**src/rtl/armleocpu_bus_arbiter.sv**
```systemverilog
// armleocpu_bus_arbiter: merges CHANNELS cache-side master ports onto one
// downstream memory port. The grant is held for a whole burst. Selection is
// round-robin (PRIORITY_MODE 0) or fixed lowest-index priority (PRIORITY_MODE 1).
module armleocpu_bus_arbiter #(
   parameter int CHANNELS      = 2,
   parameter int ADDR_W        = 34,
   parameter int DATA_W        = 32,
   parameter int BURST_W       = 4,
   parameter int PRIORITY_MODE = 0
) (
   input  logic                            clk,
   input  logic                            rst_n,

   input  logic [CHANNELS-1:0]             s_transaction,
   input  logic [CHANNELS*3-1:0]           s_cmd,
   input  logic [CHANNELS*ADDR_W-1:0]      s_address,
   input  logic [CHANNELS*BURST_W-1:0]     s_burstcount,
   input  logic [CHANNELS*DATA_W-1:0]      s_wdata,
   input  logic [CHANNELS*(DATA_W/8)-1:0]  s_wbyte_enable,
   output logic [CHANNELS-1:0]             s_transaction_done,
   output logic [CHANNELS*3-1:0]           s_transaction_response,
   output logic [CHANNELS*DATA_W-1:0]      s_rdata,

   output logic                            m_transaction,
   output logic [2:0]                      m_cmd,
   output logic [ADDR_W-1:0]               m_address,
   output logic [BURST_W-1:0]              m_burstcount,
   output logic [DATA_W-1:0]               m_wdata,
   output logic [DATA_W/8-1:0]             m_wbyte_enable,
   input  logic                            m_transaction_done,
   input  logic [2:0]                      m_transaction_response,
   input  logic [DATA_W-1:0]               m_rdata,

   output logic [CHANNELS-1:0]             grant,
   output logic                            busy
);

   localparam int BE_W  = DATA_W / 8;
   localparam int IDX_W = (CHANNELS > 1) ? $clog2(CHANNELS) : 1;

   typedef enum logic {
      IDLE   = 1'b0,
      ACTIVE = 1'b1
   } state_t;

   state_t               state, state_nxt;
   logic [CHANNELS-1:0]  grant_nxt;
   logic [BURST_W-1:0]   beat_cnt, beat_cnt_nxt;
   logic [IDX_W-1:0]     rr_ptr, rr_ptr_nxt;

   logic                 win_found;
   logic [IDX_W-1:0]     win_idx;
   logic [IDX_W-1:0]     gnt_idx;
   logic [BURST_W-1:0]   beats_m1;
   logic                 last_beat;

   // read data goes to every channel; only the granted one sees done
   assign s_rdata = {CHANNELS{m_rdata}};
   assign busy    = (state == ACTIVE);

   // winner search: from rr_ptr upward with wrap, or from index 0 in fixed mode
   always_comb begin
      int unsigned cand;
      win_found = 1'b0;
      win_idx   = '0;
      for (int unsigned k = 0; k < CHANNELS; k++) begin
         if (PRIORITY_MODE == 1)
            cand = k;
         else
            cand = (int'(rr_ptr) + k) % CHANNELS;
         if (!win_found && s_transaction[IDX_W'(cand)]) begin
            win_found = 1'b1;
            win_idx   = IDX_W'(cand);
         end
      end
   end

   // one-hot grant to index
   always_comb begin
      gnt_idx = '0;
      for (int unsigned k = 0; k < CHANNELS; k++)
         if (grant[k]) gnt_idx = IDX_W'(k);
   end

   // downstream mux and upstream done/response routing, all zero when idle
   always_comb begin
      m_transaction          = 1'b0;
      m_cmd                  = '0;
      m_address              = '0;
      m_burstcount           = '0;
      m_wdata                = '0;
      m_wbyte_enable         = '0;
      s_transaction_done     = '0;
      s_transaction_response = '0;
      if (state == ACTIVE) begin
         m_transaction  = 1'b1;
         m_cmd          = s_cmd[gnt_idx*3 +: 3];
         m_address      = s_address[gnt_idx*ADDR_W +: ADDR_W];
         m_burstcount   = s_burstcount[gnt_idx*BURST_W +: BURST_W];
         m_wdata        = s_wdata[gnt_idx*DATA_W +: DATA_W];
         m_wbyte_enable = s_wbyte_enable[gnt_idx*BE_W +: BE_W];
         s_transaction_done[gnt_idx]           = m_transaction_done;
         s_transaction_response[gnt_idx*3 +: 3] = m_transaction_response;
      end
   end

   // final-beat detection; burstcount 0 behaves as a single beat
   always_comb begin
      beats_m1  = (m_burstcount == '0) ? '0 : m_burstcount - 1'b1;
      last_beat = m_transaction_done &&
                  ((beat_cnt == beats_m1) || (m_transaction_response != 3'd0));
   end

   // next-state logic for IDLE/ACTIVE, grant, beat counter and rr pointer
   always_comb begin
      state_nxt    = state;
      grant_nxt    = grant;
      beat_cnt_nxt = beat_cnt;
      rr_ptr_nxt   = rr_ptr;
      case (state)
         IDLE: begin
            if (win_found) begin
               state_nxt          = ACTIVE;
               grant_nxt          = '0;
               grant_nxt[win_idx] = 1'b1;
               beat_cnt_nxt       = '0;
               if (PRIORITY_MODE == 0)
                  rr_ptr_nxt = IDX_W'((int'(win_idx) + 1) % CHANNELS);
            end
         end
         ACTIVE: begin
            if (m_transaction_done)
               beat_cnt_nxt = beat_cnt + 1'b1;
            if (last_beat) begin
               state_nxt    = IDLE;
               grant_nxt    = '0;
               beat_cnt_nxt = '0;
            end
         end
         default: state_nxt = IDLE;
      endcase
   end

   // state registers with synchronous active-low reset
   always_ff @(posedge clk) begin
      if (!rst_n) begin
         state    <= IDLE;
         grant    <= '0;
         beat_cnt <= '0;
         rr_ptr   <= '0;
      end else begin
         state    <= state_nxt;
         grant    <= grant_nxt;
         beat_cnt <= beat_cnt_nxt;
         rr_ptr   <= rr_ptr_nxt;
      end
   end

endmodule

```
**config.mk**
```make
export PLATFORM = ihp-sg13g2
export DESIGN_NAME = armleocpu_bus_arbiter
export DESIGN_NICKNAME = d
export VERILOG_FILES = /design/src/rtl/armleocpu_bus_arbiter.sv
export SDC_FILE = /design/constraint.sdc
export NUM_CORES = 1
export LEC_CHECK = 0
export ABC_AREA = 1
export BUFFER_PORTS_ARGS = -buffer_cell sg13g2_buf_2
export CAP_MARGIN = 40
export CORE_MARGIN = 20
export CORE_UTILIZATION = 32
export DETAILED_ROUTE_END_ITERATION = 8
export GPL_TIMING_DRIVEN = 0
export PLACE_DENSITY = 0.83
export REMOVE_ABC_BUFFERS = 1
export SETUP_SLACK_MARGIN = 0.4
export SYNTH_ARGS = -nofsm -noshare
export SYNTH_HDL_FRONTEND = slang
export SYNTH_SLANG_ARGS = --single-unit
```
**constraint.sdc**
```tcl
create_clock -name clk -period 1.58 [get_ports clk]
set_input_delay 0.316 -clock clk [delete_from_list [all_inputs] [get_ports clk]]
set_output_delay 0.316 -clock clk [all_outputs]
set_load 0.05 [all_outputs]
```
* Word-level counts from Yosys, hierarchy flattened *
Index checks and enable logic that the tools add are counted.
W data, S select, Z words.

operators by class
  reductions and logical operators = 11
  shift operators = 7
  eq/ne operators = 4
  magnitude comparators = 6
  add/subtract/negate cells = 5
  muxes and demuxes = 32
  bitwise gates (word level) = 3
  $mul = 2

operators by type and width
  kind                      number
  $shiftx A68 B8 Y34        1
  $shiftx A64 B7 Y32        1
  $mux W34                  1
  $neg A3 Y34               1
  $shift A3 B34 Y6 const A  1
  $shiftx A3 B34 Y6         1
  $mux W32                  1
  $mux W4                   6
  $shiftx A8 B4 Y4          2
  $mux W1                   14
  $lt A1 B2 Y1 const B      4
  $pmux W4 S2               1
  $and A6 B6 Y6             1
  $mul A1 B5 Y6 const B     1
  $mux W2                   3
  $mux W6                   1
  $reduce_and A2 Y1         3
  $shiftx A6 B4 Y3          1
  $add A4 B1 Y4 const B     1
  $eq A4 B4 Y1              1
  $logic_and A1 B1 Y1       4
  $logic_not A4 Y1          1
  $pmux W2 S2               1
  $sub A4 B1 Y4 const B     1
  other kinds (14)          17

word-level totals
  register bits after elaboration = 8
  input bits = 194

* Logic depth before layout (Yosys ltp) *
Gate-level depths: netlist of run 1.

  word-level depth = 12
  gate-level depth with buffers = 15
  mapped depth without buffers = 14

* Worst setup path after synthesis of run 1 *
No wires, ideal clock.

  kind = register to register
  start point = register state, in the netlist busy
  end point = register grant[0]
  arrival time = 1.716 ns
  period minus slack after synthesis = 1.835 ns
  slack = -0.255 ns
  library setup time = 0.119 ns
  stages on the path, launching flop included = 14
  path buffers = 2
  required time = 1.461 ns
  cell sequence = dfrbpq_1 -> buf_8 -> nand2_2 -> buf_8 -> o21ai_1 -> nand3_1 -> nand2_1 -> nand2_1 -> a21oi_2 -> nand2_2 -> nand2_2 -> nand2_2 -> nand2b_1 -> nor2b_2

on the way
  word-level cells in the longest chain between the ends = 8
  elaborated cells between the ends (all ways) = 12
  classes of those cells = 1 x add/sub; 3 x eq/ne; 3 x mux; 1 x bitwise; 4 x reduce/logical

RTL lines
  element                                            RTL line  text
  from (decl)                                        46        state_t state, state_nxt;
  from (signal assigned)                             152       state <= state_nxt;
  $mux W4 *                                          95        if (state == ACTIVE) begin
  named net m_burstcount[3]                          27        output logic [BURST_W-1:0] m_burstcount,
  $sub A4 B1 Y4 or $logic_not A4 Y1 (tied branches)  109       beats_m1 = (m_burstcount == '0) ? '0 : m_burstcount - 1'b1;
  $mux W4 *                                          109
  $eq A4 B4 Y1 *                                     111       ((beat_cnt == beats_m1) || (m_transaction_response != 3'd0));
  $logic_or A1 B1 Y1 *                               111
  $logic_and A1 B1 Y1 *                              110       last_beat = m_transaction_done &&
  $ne A2 B1 Y1 (no line) *                           -
  $reduce_and A2 Y1 (no line) *                      -
  to (signal assigned)                               153       grant <= grant_nxt;
  to (decl)                                          34        output logic [CHANNELS-1:0] grant,

The timed path passes the listed nets; every way through them passes the cells marked *.
A chain may end at the register's enable or synchronous reset.

* Worst setup path in the final report of run 1 *
  start point = register grant[1]
  end point = output m_address[6]

on the way
  word-level cells in the longest chain between the ends = 4

RTL lines
  element             RTL line  text
  $mux W1             82        if (grant[k]) gnt_idx = IDX_W'(k);
  $mul A1 B5 Y6       98        m_address = s_address[gnt_idx*ADDR_W +: ADDR_W];
  $shiftx A68 B8 Y34  98
  $mux W34            95
  to (decl)           26        output logic [ADDR_W-1:0] m_address,

Every way passes these cells.

==> results of run 1 <==
## repair_timing
| action | CTS | global route |
|---|---|---|
| pin swaps | 26 | 24 |
| setup endpoints to repair | 92 | 92 |
| resized for setup | 206 | 78 |
| setup buffers | 25 | 15 |
## path summary, 6_finish.rpt
path                               start           end  slack (ns)  cells past startpoint
worst min register to register    rr_ptr        rr_ptr        0.33                      2
worst max-delay path            grant[1]  m_address[6]        0.07                      7
worst max register to register      busy      grant[1]        0.08                     15
worst min-delay path              rr_ptr        rr_ptr        0.33                      2
## metrics by stage
stage	TNS, ns	worst slack [ns]	total power [mW]
after floorplan	-71.37	-1.33	0.829
after global placement	-37.01	-0.776	1.16
after detailed placement	-6.30	-0.252	1.19
after CTS	0	0.113	1.62
after global routing	-0.0114	-0.00653	1.84
final	0	0.0747	1.78
## layer usage
layer   GRT usage  routed length (um)  vias up
Metal1          -                   -     1652
Metal4    0.00365                1700       47
Metal3      0.219               10900      341
Metal5     0.0171                 896        -
Metal2      0.277                9870     1774
## power by group through the flow
stage	clock [mW]	sequential, mW	combinational (mW)
3_3_place_gp	0	0.303	0.854
6_report	0.112	0.300	1.36
4_1_cts	0.116	0.300	1.21
3_5_place_dp	0	0.300	0.893
5_1_grt	0.125	0.301	1.42
2_1_floorplan	0	0.319	0.510
## state kept, by name, summed over array words and instances (netlist names)
| name | cells |
|---|---|
| beat_cnt | 4 |
| busy | 1 |
| grant | 2 |
| rr_ptr | 1 |
## cells in the mapped netlist
library cell,n,area share
a21oi_1,7,0.018
a21oi_2,2,0.0084
buf_1,82,0.17
buf_8,2,0.014
dfrbpq_1,8,0.11
inv_1,89,0.14
inv_2,2,0.0042
nand2_1,93,0.20
nand2_2,8,0.025
nand2b_1,3,0.0079
nand3_1,11,0.029
nor2_1,16,0.034
nor2_2,1,0.0032
nor2b_1,1,0.0026
nor2b_2,1,0.0037
nor4_1,1,0.0032
o21ai_1,77,0.20
tiehi,1,0.0021
xnor2_1,5,0.021
## worst register-to-register path: stages, from the launching register on
cell and delay, ns:
dfrbpq_2 0.20, buf_8 0.08, buf_1 0.09, nand3_1 0.08, nand2_2 0.10, nor2_2 0.09, buf_1 0.08, nand3_1 0.11
nand2_1 0.08, nand2_2 0.05, a21oi_2 0.07, nand2_2 0.06, nand2_2 0.05, nand2_2 0.07, nand2_1 0.05, nor2b_2 0.10
## area by class of cell
cell class                 instances  area (um^2)  area share
timing repair buffer             319         4520       0.593
multi-input combinational        226         2110       0.276
inverter                          91          499      0.0655
sequential                         8          396      0.0519
tie                                8         58.1     0.00762
clock buffer                       3         43.5     0.00571
## logic make-up after synthesis
logic type,count (synthesis)
xor+xnor,5
flops,8
simple gates,135
compound gates,86
other cells,1
buf+inv,175
==> metrics.cfg, run 1 <==
[global_route]
grt_pass1_vias = 3254
grt_pass1_wl_um = 27800
grt_max_degree = 9
antenna_found_initial = 0
grt_remaining_overflow = 0
grt_usage = 0.128

[cells_and_area]
diodes = 0
post_route_cells_drive_above_1_share = 0.574
final_cell_mix = buf_2 (176), inv_1 (89), buf_4 (78)
finish.utilization = 0.748
fillers = 403
final_area_mm2 = 0.00762
final-instance-count-excl-fill = 655
final_nets = 851
final_common_cell = buf_2
syn_to_final_growth_pct = 121

[placed_design]
dpl.hpwl_um = 16700
place_congestion = 0.610
dp.cells = 612
portBuffers = 250
placed_cell_area_mm2 = 0.00534

[timing]
fmaxAchievable_ghz = 0.664
drv_fanout = 0
rsz0062_at_grt = true
max_slew_margin = 0.922
fin_crit_sh = 0.953
tightestPinTransition_ns = 0.194
timing.hold.ws_ns = 0.331
slew_violations = 0
period_needed_ns = 1.51
finalSetupViolations = 0
timing.final.hold_violations = 0
finalClockSkew_ns = 0.00189

[clocking]
cts_sinks = 8
cts_root_buf = buf_4
clk-insertion-delay-late_ns = 0.16
clk_pin_slew_ns = 0.03
cts_made_buffers = 3
ctsLongestPathBuffers = 2
cts_tree = built
h-tree-depth = 1
ctsHoldBuffers = 0

[pwr]
clkPwrFrac = 0.063
ir_drop_mv = 4.27
seq_power_share = 0.169
p_int_mw = 1.00
leakage_nw = 274
power_frac_comb = 0.768
p_sw_frac = 0.435
p_per_area_mw_per_mm2 = 233
p_sw_mw = 0.772

[logic_synthesis]
avgSynthCellArea_um2 = 8.42
yosysUniqueCellTypes = 19
synth_seq_cells = 8
synth_area_mm2 = 0.00345
synth_simple_gate_area_frac = 0.304
synth_warnings = 1
synth_comb_area_leader = buffers and inverters
synth_xor_area_frac = 0.0210
synthMuxAreaShare = 0
synth_compound_gate_area_share = 0.229
ys_seq_area_frac = 0.114
synthCells = 410

[floorplanning]
rows = 26
die_y_um = 144
core_mm2 = 0.0102
initial_core_util = 0.339
pin_count = 347
die_x_um = 144
tapCellCount = 0
dieArea_mm2 = 0.0207

[worst_setup_path]
critPathRequiredTime_ns = 1.26
cp-end-kind = primary output
cp_common_cell = buf_8
critical_path_arrival_ns = 1.19
crit_type = reg -> out
cpPeakStageDelay_ns = 0.21
slowest_stage = dfrbpq_2
path_cells = inv_2 > nand2_2 > buf_8 > buf_16 > buf_8 > o21ai_1 > buf_4
crit_family = buffers and inverters
crit_buf_inv = 5
setup.worst_path.start_class = register
critical_path.max_fanout = 5

[route]
vias = 3814
first_pass_iters = 5
avgViaCountPerCell = 5.82
initialDrtViolationCount = 370
wirelength_um = 23400
postRouteAntennaNets = 0
drc_errors = 0
detail_route.wl_per_cell_um = 35.7

[min_path]
hp-class = reg -> reg

[job]
cap_violations = 0

[outcome]
status = finished, final reports clean

No activity file was read; power rests on OpenSTA's default activity.
==> inputs of run 2 (changes only) <==
--- a/config.mk
+++ b/config.mk
@@ -10,6 +10,7 @@
 export CAP_MARGIN = 40
 export CORE_MARGIN = 20
 export CORE_UTILIZATION = 32
+export CTS_BUF_LIST = sg13g2_buf_16
 export DETAILED_ROUTE_END_ITERATION = 8
 export GPL_TIMING_DRIVEN = 0
 export PLACE_DENSITY = 0.83
==> metrics.cfg, run 2 (synthesized netlist as in run 1, its figures left out) <==
[worst_setup_path]
worstReg2RegStart = busy
crit_type = reg -> reg
path_cells = buf_8 > nand2_2 > inv_2 > buf_8 > buf_16 > nand2_2 > o21ai_1 > nand3_1 > nand2_1 > nand2_2 > a21oi_2 > nand2_2 > nand2_2 > nand2_2 > nand2b_1 > nor2b_2
cpPeakStageDelay_ns = 0.20
cp-end-kind = register
critPathRequiredTime_ns = 1.58
cp_common_cell = nand2_2
critical_path.max_fanout = 8
r2r_cells = 16
setup.worst_path.start_class = register
critical_path_arrival_ns = 1.49
slowest_stage = dfrbpq_2
r2r_slack_ns = 0.08
reg2reg_to = grant[0]

[cells_and_area]
final_area_mm2 = 0.00762
biggestRegsByFlops = beat_cnt x4, grant x2
finish.utilization = 0.748
final_cell_mix = buf_2 (177), inv_1 (89), o21ai_1 (77)
syn_to_final_growth_pct = 121
register_area_um2 = 396
fillers = 399
final_nets = 853
final_common_cell = buf_2
final-instance-count-excl-fill = 657
largest_reg_flops = 4
post_route_cells_drive_above_1_share = 0.563
diodes = 0
multiInputGateArea_mm2 = 0.00211
top_register = beat_cnt

[placed_design]
dp_slack_ns = -0.252
place_congestion = 0.610
dp.cells = 612
dpl.hpwl_um = 16700
placed_cell_area_mm2 = 0.00534
portBuffers = 250

[floorplanning]
die_y_um = 144
dieArea_mm2 = 0.0207
pin_count = 347
initial_core_util = 0.339
tapCellCount = 0
die_x_um = 144
core_mm2 = 0.0102
rows = 26

[global_route]
antenna_found_initial = 0
grt_remaining_overflow = 0
grt_pass1_wl_um = 28300
grt_pass1_vias = 3308
grt_usage = 0.131
grt_max_degree = 9

[timing]
fin_crit_sh = 0.948
finalSetupViolations = 0
tightestPinTransition_ns = 0.199
fmaxAchievable_ghz = 0.668
period_needed_ns = 1.50
drv_fanout = 0
rsz0062_at_grt = true
slew_violations = 0
finalClockSkew_ns = 0.000412
timing.hold.ws_ns = 0.323
timing.final.hold_violations = 0
fin_ws_ns = 0.0829
max_slew_margin = 0.921
setup_tns_ns = 0

[route]
avgViaCountPerCell = 5.63
initialDrtViolationCount = 340
detail_route.wl_per_cell_um = 35.4
first_pass_iters = 5
route.metal4.wl_um = 1590
drc_errors = 0
wirelength_um = 23200
wl_metal3_um = 10800
postRouteAntennaNets = 0
wl_metal2_um = 9700
vias = 3699

[pwr]
ir_drop_mv = 6.24
p_per_area_mw_per_mm2 = 261
leakage_nw = 275
fin_total_pwr_mw = 1.99

[clocking]
cts_root_buf = buf_16
cts_sinks = 8
ctsHoldBuffers = 0
clk-insertion-delay-late_ns = 0.12
cts_made_buffers = 3
ctsLongestPathBuffers = 2
clk_pin_slew_ns = 0.02
h-tree-depth = 1
cts_tree = built

[min_path]
whs_endpoint = rr_ptr
worstHoldStart = rr_ptr
hold_depth = 2
hp-class = reg -> reg

[job]
cap_violations = 0

[outcome]
status = finished, final reports clean

run 2: cell count changes in the layout (fill, tap and decap cells not counted), sizes merged:
cell / previous run / this run
buf: 322 / 324
run 2: report_power, final:
group	total, mW	internal (mW)	switching, mW
Combinational	1.34	0.623	0.719
Sequential	0.301	0.293	0.00819
Clock	0.344	0.276	0.0684
run 2: worst max-delay path by stage:
stage / startpoint / end / slack (ns) / depth (start not counted)
after detailed placement: busy / grant[0] / -0.25 / 16
after CTS: busy / grant[0] / 0.14 / 14
after global placement: busy / grant[0] / -0.78 / 11
after floorplan: busy / grant[0] / -1.33 / 11
after global routing: busy / grant[0] / 0.0004 / 15
final: busy / grant[0] / 0.08 / 16
run 2: critical path: cells and delay by family (launching register included):
kind,cells,cell delay [ns]
AND/OR/NAND/NOR,10,0.72
buffers and inverters,4,0.27
flip-flops,1,0.20
AO/OA/AOI/OAI,2,0.16
run 2: cell type report:
cell class	instances	share of cell area
Clock buffer	3	0.0179
Inverter	91	0.0655
Multi-Input combinational cell	226	0.276
Sequential cell	8	0.0519
Tie cell	8	0.00762
Timing Repair Buffer	321	0.581
run 2: repair_timing:
item                       in CTS  in global routing
pin swaps                      23                 14
setup buffers                  22                 20
setup endpoints to repair      87                 89
hold endpoints to repair        0                  0
gates resized for setup       203                 64
run 2: layer usage:
metal	share of wire	GRT usage
Metal4	0.069	0.00548
Metal5	0.047	0.0171
Metal2	0.42	0.278
Metal3	0.47	0.226
